==> src/rtl/idex_stage.sv <==
// ID/EX pipeline register with load-use hazard detection, branch flush,
// downstream hold and saturating stall/flush performance counters.
module idex_stage #(
    parameter int unsigned DATA_W = 32,
    parameter int unsigned REG_AW = 5,
    parameter int unsigned CNT_W  = 16
) (
    input  logic              clk,
    input  logic              rst,
    input  logic              id_valid,
    input  logic [DATA_W-1:0] id_npc,
    input  logic [DATA_W-1:0] id_a,
    input  logic [DATA_W-1:0] id_b,
    input  logic [DATA_W-1:0] id_imm,
    input  logic [REG_AW-1:0] id_rs,
    input  logic [REG_AW-1:0] id_rt,
    input  logic [REG_AW-1:0] id_rd,
    input  logic [1:0]        id_wb,
    input  logic [2:0]        id_m,
    input  logic [3:0]        id_ex,
    input  logic              flush,
    input  logic              ex_hold,
    output logic              id_stall,
    output logic              ex_valid,
    output logic [DATA_W-1:0] ex_npc,
    output logic [DATA_W-1:0] ex_a,
    output logic [DATA_W-1:0] ex_b,
    output logic [DATA_W-1:0] ex_imm,
    output logic [REG_AW-1:0] ex_rs,
    output logic [REG_AW-1:0] ex_rt,
    output logic [REG_AW-1:0] ex_rd,
    output logic [1:0]        ex_wb,
    output logic [2:0]        ex_m,
    output logic [3:0]        ex_ex,
    output logic [CNT_W-1:0]  stall_cnt,
    output logic [CNT_W-1:0]  flush_cnt
);

    logic              valid_q, valid_d;
    logic [DATA_W-1:0] npc_q, npc_d, a_q, a_d, b_q, b_d, imm_q, imm_d;
    logic [REG_AW-1:0] rs_q, rs_d, rt_q, rt_d, rd_q, rd_d;
    logic [1:0]        wb_q, wb_d;
    logic [2:0]        m_q, m_d;
    logic [3:0]        exc_q, exc_d;
    logic [CNT_W-1:0]  stall_cnt_q, stall_cnt_d, flush_cnt_q, flush_cnt_d;
    logic              hazard;

    // Load in EX whose destination feeds a source of the decode instruction; $0 never counts
    assign hazard = valid_q & m_q[1] & id_valid & (rt_q != '0)
                  & ((rt_q == id_rs) | (rt_q == id_rt));

    // Upstream freeze; a flush discards the decode slot so no stall is needed
    assign id_stall = ~flush & (ex_hold | hazard);

    // Next-state selection: flush > hold > bubble > load
    always_comb begin
        valid_d     = valid_q;
        npc_d       = npc_q;
        a_d         = a_q;
        b_d         = b_q;
        imm_d       = imm_q;
        rs_d        = rs_q;
        rt_d        = rt_q;
        rd_d        = rd_q;
        wb_d        = wb_q;
        m_d         = m_q;
        exc_d       = exc_q;
        stall_cnt_d = stall_cnt_q;
        flush_cnt_d = flush_cnt_q;
        if (flush || (!ex_hold && hazard)) begin
            valid_d = 1'b0;
            npc_d   = '0;
            a_d     = '0;
            b_d     = '0;
            imm_d   = '0;
            rs_d    = '0;
            rt_d    = '0;
            rd_d    = '0;
            wb_d    = '0;
            m_d     = '0;
            exc_d   = '0;
            if (flush) begin
                if (id_valid && (flush_cnt_q != '1)) begin
                    flush_cnt_d = flush_cnt_q + CNT_W'(1);
                end
            end else if (stall_cnt_q != '1) begin
                stall_cnt_d = stall_cnt_q + CNT_W'(1);
            end
        end else if (!ex_hold) begin
            valid_d = id_valid;
            npc_d   = id_npc;
            a_d     = id_a;
            b_d     = id_b;
            imm_d   = id_imm;
            rs_d    = id_rs;
            rt_d    = id_rt;
            rd_d    = id_rd;
            wb_d    = id_valid ? id_wb : 2'b00;
            m_d     = id_valid ? id_m  : 3'b000;
            exc_d   = id_valid ? id_ex : 4'b0000;
        end
    end

    // Pipeline latch and counters with synchronous reset
    always_ff @(posedge clk) begin
        if (rst) begin
            valid_q     <= 1'b0;
            npc_q       <= '0;
            a_q         <= '0;
            b_q         <= '0;
            imm_q       <= '0;
            rs_q        <= '0;
            rt_q        <= '0;
            rd_q        <= '0;
            wb_q        <= '0;
            m_q         <= '0;
            exc_q       <= '0;
            stall_cnt_q <= '0;
            flush_cnt_q <= '0;
        end else begin
            valid_q     <= valid_d;
            npc_q       <= npc_d;
            a_q         <= a_d;
            b_q         <= b_d;
            imm_q       <= imm_d;
            rs_q        <= rs_d;
            rt_q        <= rt_d;
            rd_q        <= rd_d;
            wb_q        <= wb_d;
            m_q         <= m_d;
            exc_q       <= exc_d;
            stall_cnt_q <= stall_cnt_d;
            flush_cnt_q <= flush_cnt_d;
        end
    end

    assign ex_valid  = valid_q;
    assign ex_npc    = npc_q;
    assign ex_a      = a_q;
    assign ex_b      = b_q;
    assign ex_imm    = imm_q;
    assign ex_rs     = rs_q;
    assign ex_rt     = rt_q;
    assign ex_rd     = rd_q;
    assign ex_wb     = wb_q;
    assign ex_m      = m_q;
    assign ex_ex     = exc_q;
    assign stall_cnt = stall_cnt_q;
    assign flush_cnt = flush_cnt_q;

endmodule

==> config.mk <==
export PLATFORM = ihp-sg13g2
export DESIGN_NAME = idex_stage
export DESIGN_NICKNAME = d
export VERILOG_FILES = /design/src/rtl/idex_stage.sv
export SDC_FILE = /design/constraint.sdc
export NUM_CORES = 1
export LEC_CHECK = 0
export BUFFER_PORTS_ARGS = -buffer_cell sg13g2_buf_2
export CORE_ASPECT_RATIO = 0.5
export CORE_MARGIN = 22
export CORE_UTILIZATION = 45
export DETAILED_ROUTE_END_ITERATION = 16
export GPL_TIMING_DRIVEN = 0
export PLACE_DENSITY = 0.81
export SLEW_MARGIN = 20
export SYNTH_ARGS = -nofsm -noshare
export SYNTH_HDL_FRONTEND = slang
export SYNTH_SLANG_ARGS = --single-unit
==> constraint.sdc <==
create_clock -name clk -period 1.77 [get_ports clk]
set_input_delay 0.0885 -clock clk [delete_from_list [all_inputs] [get_ports clk]]
set_output_delay 0.0885 -clock clk [all_outputs]
set_load 0.005 [all_outputs]
==> results of run 1 <==
cell usage after synthesis:
| master | number | area, µm² |
|---|---|---|
| a22oi_1 | 1 | 10.8 |
| nand4_1 | 10 | 109 |
| and3_1 | 4 | 50.8 |
| or3_1 | 3 | 38.1 |
| nor4_1 | 13 | 142 |
| nor3_2 | 1 | 16.3 |
| nand2b_1 | 1 | 9.07 |
| xnor2_1 | 1 | 14.5 |
| nor2b_1 | 16 | 145 |
| buf_4 | 4 | 58.1 |
| mux2_1 | 16 | 290 |
| tiehi | 1 | 7.26 |
| nand2_1 | 172 | 1250 |
| and4_1 | 6 | 87.1 |
| buf_8 | 10 | 236 |
| buf_1 | 24 | 174 |
| buf_2 | 14 | 127 |
| nor4_2 | 1 | 21.8 |
| nand3b_1 | 2 | 25.4 |
| nor3_1 | 11 | 99.8 |
| xor2_1 | 14 | 203 |
| dfrbpq_1 | 185 | 9060 |
| and2_1 | 4 | 36.3 |
| a21oi_1 | 9 | 81.6 |
| inv_1 | 153 | 833 |
| nor2_1 | 29 | 210 |
| nand3_1 | 10 | 90.7 |
| o21ai_1 | 164 | 1490 |
| or2_1 | 3 | 27.2 |
| a21oi_2 | 1 | 14.5 |
| or4_1 | 2 | 29.0 |
| and4_2 | 1 | 16.3 |
worst max-delay path, delay by kind of cell (launching register included):
kind                      cells  cell delay (ps)
xor gates and xnor gates      1              160
and+or+nand+nor               1               60
DFF                           1              220
AOI/OAI and AO/OA             3              380
buffers and inverters         8              760
layout make-up:
cell class | instances | area share [%]
plain buffers | 52 | 2.48
clock buffers | 49 | 6.27
clock inverters | 7 | 0.159
inverters | 153 | 3.47
multi-input cells | 495 | 18.8
flip-flops and latches | 185 | 37.8
tie cells | 185 | 5.60
repair buffers | 546 | 25.3
metrics by stage:
| step | setup TNS (ps) | hold WS [ps] |
|---|---|---|
| 3_5_place_dp | -33580 | 267 |
| 3_3_place_gp | 0 | 263 |
| 4_1_cts | 0 | 1.98 |
| 5_1_grt | -134 | 24.7 |
| 2_1_floorplan | 0 | 197 |
| 6_report | 0 | -0.695 |
sequential cells by signal (all words and copies together), names as in the netlist, 4 cells and up:
signal	count
ex_a	32
ex_b	32
ex_imm	32
ex_npc	32
flush_cnt	16
stall_cnt	16
ex_rd	5
ex_rs	5
ex_rt	5
ex_ex	4
logic make-up (layout without fill, tap and decap cells):
group | count (synthesis) | in the layout
other | 1 | 185
buffers and inverters | 205 | 807
AOI/OAI and AO/OA | 175 | 175
DFF | 185 | 185
and+or+nand+nor | 289 | 289
xor gates and xnor gates | 15 | 15
muxes | 16 | 16
power by group through the flow:
stage / Clock [W] / Combinational, W / Sequential, W
2_1_floorplan: 0 / 0.000206 / 0.00588
3_3_place_gp: 0 / 0.000462 / 0.00588
3_5_place_dp: 0 / 0.000493 / 0.00588
4_1_cts: 0.00407 / 0.000721 / 0.00583
5_1_grt: 0.00430 / 0.000824 / 0.00584
6_report: 0.00408 / 0.000768 / 0.00584
final timing paths:
check	startpoint	to	cells past startpoint
max	ex_rt[1]$_SDFFE_PP0N_	ex_b[25]$_SDFFE_PP0N_	13
min	rst	flush_cnt[14]$_SDFFE_PP0P_	4
max reg2reg	ex_rt[1]$_SDFFE_PP0N_	ex_b[25]$_SDFFE_PP0N_	13
min reg2reg	ex_rs[4]$_SDFFE_PP0N_	ex_rs[4]$_SDFFE_PP0N_	2
layout by cell type (no fill, tap or decap), drive strengths merged:
master       netlist  layout
nor4              14      14
and3               4       4
nor3              12      12
and4               7       7
nand2b             1       1
a22oi              1       1
nor2              29      29
or3                3       3
dfrbpq           185     185
inv              153     160
xnor2              1       1
or2                3       3
nand3             10      10
dlygate4sd3        0     154
nand2            172     172
nor2b             16      16
a21oi             10      10
mux2              16      16
and2               4       4
xor2              14      14
nand4             10      10
tiehi              1     185
buf               52     493
o21ai            164     164
nand3b             2       2
or4                2       2
routing by layer:
layer	global-route usage (%)	up-vias
Metal4	1.78	0
Metal5	0	-
Metal1	-	4339
Metal3	12.1	584
Metal2	36.1	4375
repair_timing:
| action | CTS | global route |
|---|---|---|
| hold buffers | 154 | 0 |
| gates resized for setup | 17 | 11 |
| pin swaps | 2 | 9 |
| cloned | 0 | 0 |
| setup buffers | 0 | 6 |
| endpoints found under the hold margin | 153 | 0 |
| setup endpoints to repair | 126 | 115 |
==> impl_metrics.json, run 1 <==
{
  "syn_avg_cell_area_um2": 16.9,
  "clock_latency_ps": 370,
  "skew_ps": 9.30,
  "tightest_slew_ps": 332,
  "wl_metal4_um": 5620,
  "cts_max_path_buffers": 3,
  "combPwrFrac_pct": 7.2,
  "power_frac_seq_pct": 54.6,
  "power.total_w": 0.0107,
  "top_layer": "Metal4",
  "coreArea_um2": 32200,
  "grt_use_total_pct": 11.8,
  "critPathRequiredTime_ps": 1980,
  "synth_comb_area_leader": "simple AND/OR/NAND/NOR gates",
  "area_growth_pct": 59.8,
  "power_leakage_nw": 734,
  "yosys.area_share.simple_pct": 16.0,
  "ys_ff_latch": 185,
  "grt_pass1_vias": 8748,
  "multi_input_area_um2": 4520,
  "nets": 1824,
  "final_util_pct": 74.6,
  "worst_slack_ps": 21.1,
  "drt_iter0_markers": 823,
  "synthXorXnorAreaFrac_pct": 1.45,
  "r2r_slack_ps": 20,
  "path_clk_slew_ps": 30,
  "wire_per_inst_um": 29.2,
  "place_area_um2": 19800,
  "dr.pass1.iters": 5,
  "grt_pass1_wl_um": 70300,
  "routed_wl_um": 48800,
  "cp_slowest_cell": "dfrbpq_2",
  "drt-metal2-wl_um": 29100,
  "violations": "negative hold slack, max-fanout violations",
  "synth_warnings": 1,
  "drive_gt1_share_pct": 26.3,
  "port_buffers": 341,
  "internal_power_w": 0.00891,
  "fill_cells": 1318,
  "drv_slew": 0,
  "synth_compound_gate_area_share_pct": 10.6,
  "routed-via-count": 9298,
  "grt_antenna_before_repair": 0,
  "place_congestion": 0.518,
  "drc_errors": 0,
  "setup_violations": 0,
  "cts_made_buffers": 49,
  "synth.area.mux_share_pct": 1.93,
  "switchingPower_w": 0.00177,
  "seq_area_um2": 9070,
  "via_per_inst": 5.56,
  "cp_cell_sequence": "xor2_1, nor3_2, a22oi_1, buf_4, buf_8, o21ai_1, buf_4, buf_8, buf_8, buf_8, buf_8, buf_8, o21ai_1",
  "grt_start_max_net_pins": 17,
  "ioPinCount": 343,
  "start_util_pct": 46.7,
  "htreeDepth": 5,
  "dr_wl_metal3_um": 14100,
  "syn_inst": 886,
  "dpl_worst_slack_ps": -554,
  "relSlewSlack_pct": 86.8,
  "cp-start-kind": "register",
  "synth_area_um2": 15000,
  "final_cells": 1672,
  "place_inst": 1456,
  "pwr-share-clk_pct": 38.2,
  "drv_fanout": 1,
  "p_sw_share_pct": 16.6,
  "drtAntennaViolNets": 0,
  "drv_cap": 0,
  "min_period_ps": 1750,
  "die_area_um2": 52300,
  "fmax_mhz": 572,
  "tritoncts": "built",
  "peakVddDrop_mv": 6.85,
  "cts_root_buffer": "buf_8",
  "synth_cell_types": 32,
  "die_h_um": 173,
  "post-route-period-util_pct": 98.8,
  "hold_ws_ps": -0.695,
  "path_max_fanout": 8,
  "end_kind": "register",
  "yosysSeqAreaShare_pct": 60.4,
  "finalHoldViolCount": 1,
  "hp-class": "in -> reg",
  "die_w_um": 302,
  "n_tap_cell": 0,
  "design_area_um2": 24000,
  "max_stage_delay_ps": 220,
  "power_density_nw_per_um2": 445,
  "diodes": 0,
  "grt-ovfl-total": 0,
  "cts_sinks": 185,
  "crit_type": "reg -> reg",
  "fp-row-count": 33,
  "crit_top_cell": "buf_8",
  "status": "finished with violations",
  "dp_hpwl_um": 33800,
  "crit_arrival_ps": 1960
}
(Power assumes the default switching activity.)
==> run 2, diff against run 1 <==
Settings changed: PLACE_DENSITY 0.81 to 0.84.
Clock period 1.77 ns to 1.5 ns, I/O delays scaled along.
==> run 2 against run 1 <==
The run ends with max-fanout violations, negative setup slack unresolved. Clock skew fell by 2.2 ps. Worst hold slack improved by 81 ps. Count of clock-buffer cells in the layout did not move. Critical path depth did not move. Final area rose by 6.8%. Global-route usage rose by 1.3 points. Sequential share of layout area fell by 2.4 points. Maximum frequency fell by 0.95%. Critical path type unchanged. Critical endpoint is now ex_a[0]$_SDFFE_PP0N_.
==> impl_metrics.json, run 2 (synthesis gave the netlist of run 1 again) <==
{
  "place_area_um2": 19800,
  "cp-start-kind": "register",
  "crit_type": "reg -> reg",
  "tightest_slew_ps": 364,
  "drc_errors": 0,
  "critPathRequiredTime_ps": 1720,
  "crit_arrival_ps": 1980,
  "n_tap_cell": 0,
  "mostFrequentLayoutCell": "buf_2",
  "cts_max_path_buffers": 3,
  "drv_cap": 0,
  "dp_hpwl_um": 33900,
  "port_buffers": 341,
  "diodes": 0,
  "place_congestion": 0.502,
  "relSlewSlack_pct": 85.5,
  "grt_pass1_vias": 9257,
  "routed_wl_um": 61700,
  "die_h_um": 173,
  "grt_use_total_pct": 13.2,
  "min_period_ps": 1770,
  "cts_sinks": 185,
  "pwr-share-clk_pct": 38.1,
  "drtAntennaViolNets": 0,
  "grt-ovfl-total": 0,
  "power_density_nw_per_um2": 504,
  "status": "finished with violations",
  "hold_ws_ps": 80.0,
  "power_frac_seq_pct": 53.4,
  "max_stage_delay_ps": 210,
  "drv_fanout": 1,
  "crit_top_cell": "buf_16",
  "tritoncts": "built",
  "internal_power_w": 0.0106,
  "htreeDepth": 5,
  "die_area_um2": 52300,
  "dr.pass1.iters": 5,
  "cts_made_buffers": 49,
  "drv_slew": 0,
  "setup_violations": 164,
  "drt_iter0_markers": 1126,
  "via_per_inst": 6.20,
  "grt_antenna_before_repair": 0,
  "start_util_pct": 46.7,
  "hp-class": "in -> reg",
  "grt_setup_unrepaired": "yes",
  "post-route-period-util_pct": 118,
  "cts_root_buffer": "buf_8",
  "routed-via-count": 10600,
  "cp_slowest_cell": "dfrbpq_2",
  "path_max_fanout": 8,
  "final_cell_mix": "352 x buf_2, 185 x tiehi, 175 x dfrbpq_1",
  "drive_gt1_share_pct": 28.6,
  "die_w_um": 302,
  "fp-row-count": 33,
  "clock_latency_ps": 380,
  "peakVddDrop_mv": 24.1,
  "end_kind": "register",
  "worst_slack_ps": -266,
  "p_sw_share_pct": 17.7,
  "grt_start_max_net_pins": 17,
  "combPwrFrac_pct": 8.5,
  "wire_per_inst_um": 36.1,
  "area_growth_pct": 70.6,
  "power_leakage_nw": 718,
  "fmax_mhz": 566,
  "nets": 1863,
  "path_clk_slew_ps": 30,
  "design_area_um2": 25600,
  "cp_cell_sequence": "buf_1, xor2_1, nor2_2, a22oi_1, buf_4, o21ai_1, buf_4, buf_16, buf_16, buf_16, buf_16, buf_16, o21ai_1",
  "ioPinCount": 343,
  "switchingPower_w": 0.00228,
  "skew_ps": 7.10,
  "finalHoldViolCount": 0,
  "grt_pass1_wl_um": 77800,
  "coreArea_um2": 32200,
  "violations": "max-fanout violations, negative setup slack"
}
[run 2: cell types whose count changed in the layout (fill, tap and decap cells not counted), sizes merged]
cell	delta
buf	+39
[run 2: timing repair]
action / in CTS / in global routing
hold buffers: 154 / 0
setup buffers: 12 / 38
setup endpoints to repair: 163 / 172
endpoints found under the hold margin: 153 / 0
gates resized for setup: 82 / 81
pin swaps: 20 / 47
[run 2: layer usage]
metal	routed length (µm)	vias to the layer above	track usage, %	part of all wire, %
Metal5	26	-	0	0.042
Metal4	11700	11	3.78	19
Metal3	18300	1086	12.9	30
Metal2	31600	5088	39.0	51
Metal1	-	4418	-	-
[run 2: final cells by class]
class / count / area (µm²)
sequential: 185 / 9080
tie: 185 / 1340
buffer: 49 / 893
clock inverter: 7 / 38.1
multi-input combinational: 495 / 4640
timing repair buffer: 588 / 7270
inverter: 153 / 833
fill: 955 / 6550
clock buffer: 49 / 1500
[run 2: critical path, delay by kind of cell (launching register included)]
family          cells  cell delay, ps
simple gates        1              70
compound gates      3             420
flops               1             210
buf+inv             8             760
xor+xnor            1             150
[run 2: power by group through the flow]
stage | logic (W) | clock network (W) | registers (W)
floorplan | 0.000243 | 0 | 0.00693
detailed placement | 0.000584 | 0 | 0.00694
finish | 0.00109 | 0.00492 | 0.00689
global placement | 0.000543 | 0 | 0.00693
CTS | 0.000922 | 0.00479 | 0.00688
global route | 0.00115 | 0.00512 | 0.00690
[run 2: metrics by stage]
stage	setup slack, ps	total power, W	setup TNS (ps)	std cells	util (%)
4_1_cts	-158	0.0126	-3220	1678	76.6
3_3_place_gp	112	0.00748	0	1411	60.4
6_report	-266	0.0129	-19810	1711	79.6
2_1_floorplan	270	0.00718	0	1070	-
3_5_place_dp	-787	0.00752	-65780	1456	61.5
5_1_grt	-314	0.0132	-27870	1711	79.6
[run 2: path summary, 6_finish.rpt]
path | cells after the start | slack, ps | endpoint | start
min | 4 | 80 | flush_cnt[14]$_SDFFE_PP0P_ | rst
max reg2reg | 13 | -270 | ex_a[0]$_SDFFE_PP0N_ | ex_rt[0]$_SDFFE_PP0N_
min reg2reg | 2 | 280 | ex_b[11]$_SDFFE_PP0N_ | ex_b[11]$_SDFFE_PP0N_
max | 13 | -270 | ex_a[0]$_SDFFE_PP0N_ | ex_rt[0]$_SDFFE_PP0N_
==> run 3, diff against run 2 <==
Settings changed: ABC_AREA set to 1, PLACE_DENSITY 0.84 to 0.83.
==> run 3 against run 2 <==
The run still ends with max-fanout violations, negative setup slack unresolved. Maximum frequency increased by 4.6%. Worst setup slack improved by 78 ps. Via count increased by 5.5%. Die area increased by 1.5%. Count of clock-buffer cells in the layout increased by 1. Critical path depth decreased by 1. Worst hold slack got worse by 64 ps. Final cell count increased by 4.4%. Critical path type unchanged.
==> impl_metrics.json, run 3 <==
{
  "final_cell_mix": "350 x buf_2, 315 x nand2_1, 185 x tiehi",
  "ioPinCount": 343,
  "grt_setup_unrepaired": "yes",
  "hp-class": "in -> reg",
  "synth_top_area_cell": "dfrbpq_1",
  "diodes": 0,
  "synth_flop_cell": "dfrbpq_1",
  "die_h_um": 174,
  "r2r_slack_ps": -190,
  "fmax_mhz": 593,
  "status": "finished with violations",
  "synth.area.top_cells": "dfrbpq_1 59%, nand2_1 15%, a21oi_1 9.3%",
  "yosysSeqAreaShare_pct": 59.3,
  "synth_top_area_share_pct": 59.3,
  "grt_start_max_net_pins": 17,
  "place_congestion": 0.518,
  "htreeDepth": 5,
  "internal_power_w": 0.0107,
  "startpoint": "ex_rt[3]$_SDFFE_PP0N_",
  "pwr-share-clk_pct": 37.5,
  "tritoncts": "built",
  "switchingPower_w": 0.00250,
  "routed-via-count": 11200,
  "peakVddDrop_mv": 6.87,
  "grt_pass1_vias": 9667,
  "die_w_um": 305,
  "end_kind": "register",
  "cts_made_buffers": 49,
  "final_util_pct": 81.5,
  "nets": 1937,
  "area_growth_pct": 78.3,
  "synth_area_um2": 15300,
  "drv_cap": 0,
  "cp-start-kind": "register",
  "drt_iter0_markers": 1363,
  "violations": "max-fanout violations, negative setup slack",
  "power_density_nw_per_um2": 486,
  "fp-row-count": 34,
  "setup_violations": 169,
  "dr.pass1.iters": 4,
  "relSlewSlack_pct": 89.9,
  "drc_errors": 0,
  "via_per_inst": 6.26,
  "clock_latency_ps": 370,
  "wire_per_inst_um": 37.1,
  "grt-ovfl-total": 0,
  "cts_sinks": 185,
  "synth_warnings": 1,
  "drv_slew": 0,
  "grt_pass1_wl_um": 78700,
  "dp_hpwl_um": 35700,
  "drv_fanout": 1,
  "r2r-start": "ex_rt[3]$_SDFFE_PP0N_",
  "mostFrequentLayoutCell": "buf_2",
  "critPathRequiredTime_ps": 1720,
  "worst_slack_ps": -187,
  "start_util_pct": 45.7,
  "grt_antenna_before_repair": 0,
  "hp-start": "flush",
  "power_leakage_nw": 702,
  "cts_root_buffer": "buf_8",
  "coreArea_um2": 33400,
  "path_max_fanout": 8,
  "ys_ff_latch": 185,
  "port_buffers": 341,
  "n_tap_cell": 0,
  "cts_max_path_buffers": 3,
  "synth_common_cells": "323 x nand2_1, 185 x dfrbpq_1, 157 x a21oi_1, 55 x buf_1, 39 x nand3_1",
  "routed_wl_um": 66200,
  "tightest_slew_ps": 254,
  "finalHoldViolCount": 0,
  "syn_inst": 921,
  "syn_avg_cell_area_um2": 16.6,
  "combPwrFrac_pct": 10.3,
  "synth_cell_types": 25,
  "p_sw_share_pct": 18.9,
  "skew_ps": 6.45,
  "crit_arrival_ps": 1910,
  "grt_use_total_pct": 13.0,
  "path_clk_slew_ps": 40,
  "crit_type": "reg -> reg",
  "min_period_ps": 1690,
  "post-route-period-util_pct": 112,
  "yosysMostFrequentCell": "nand2_1",
  "power_frac_seq_pct": 52.2,
  "drtAntennaViolNets": 0,
  "tns_ps": -13530,
  "drive_gt1_share_pct": 37.0,
  "die_area_um2": 53100
}
==> run 3: final cells by class <==
class	count	area, µm²
Clock buffer	50	1510
Multi-Input combinational cell	649	6310
Buffer	58	1010
Inverter	25	171
Sequential cell	185	9080
Clock inverter	7	38.1
Timing Repair Buffer	627	7770
Tie cell	185	1340
Fill cell	1060	6190
==> run 3: kinds of logic (layout without fill, tap and decap cells) <==
group	after synthesis	after routing	share of synthesized area (%)
AO/OA/AOI/OAI	175	175	10.5
XOR/XNOR	31	31	2.95
buffers and inverters	86	767	4.31
flip-flops	185	185	59.3
other	1	185	0.0475
AND/OR/NAND/NOR	443	443	22.9
==> run 3: worst max-delay path, stage by stage, from the launching register on <==
cell and delay [ps]:
dfrbpq_2 200, buf_2 100, buf_1 120, nor2_2 100, a21oi_2 90, nand3_1 100
nand3b_1 210, buf_8 170, buf_2 100, buf_8 70, buf_8 70, buf_8 80
a21oi_1 120
==> run 3: final timing paths <==
check | to | depth (start not counted)
setup reg to reg | ex_npc[24]$_SDFFE_PP0N_ | 12
setup / recovery | ex_npc[24]$_SDFFE_PP0N_ | 12
hold / removal | stall_cnt[15]$_SDFFE_PP0P_ | 4
hold reg to reg | ex_b[10]$_SDFFE_PP0N_ | 2
==> run 3: through the flow <==
step / instance area (µm²) / hold slack (ps) / std cells / power (W) / setup slack (ps)
after floorplan: 16700 / 175 / 1105 / 0.00723 / -157
after global placement: 19700 / 251 / 1446 / 0.00756 / -380
after detailed placement: 20200 / 254 / 1507 / 0.00762 / -688
after CTS: 25200 / 11.3 / 1763 / 0.0127 / -170
after global routing: 27200 / 9.20 / 1786 / 0.0135 / -227
final: 27200 / 16.2 / 1786 / 0.0133 / -187
==> run 3: per-layer routing <==
layer   wire length [µm]  track usage (%)  up-vias
Metal5                40                0        -
Metal4             11500             3.38        8
Metal3             19700             12.9     1112
Metal2             35000             39.4     5364
Metal1                 -                -     4698
==> run 3: what timing repair did <==
action | CTS | global route
setup endpoints to repair | 167 | 174
setup buffers | 51 | 28
pin swaps | 26 | 32
resized for setup | 97 | 235
hold endpoints to repair | 157 | 0
hold buffers | 154 | 0
==> run 3: power groups by stage <==
| stage | logic (W) | registers (W) | clock network, W |
|---|---|---|---|
| floorplan | 0.000283 | 0.00695 | 0 |
| global placement | 0.000611 | 0.00695 | 0 |
| detailed placement | 0.000667 | 0.00696 | 0 |
| CTS | 0.00100 | 0.00690 | 0.00483 |
| global route | 0.00143 | 0.00691 | 0.00514 |
| finish | 0.00137 | 0.00691 | 0.00497 |
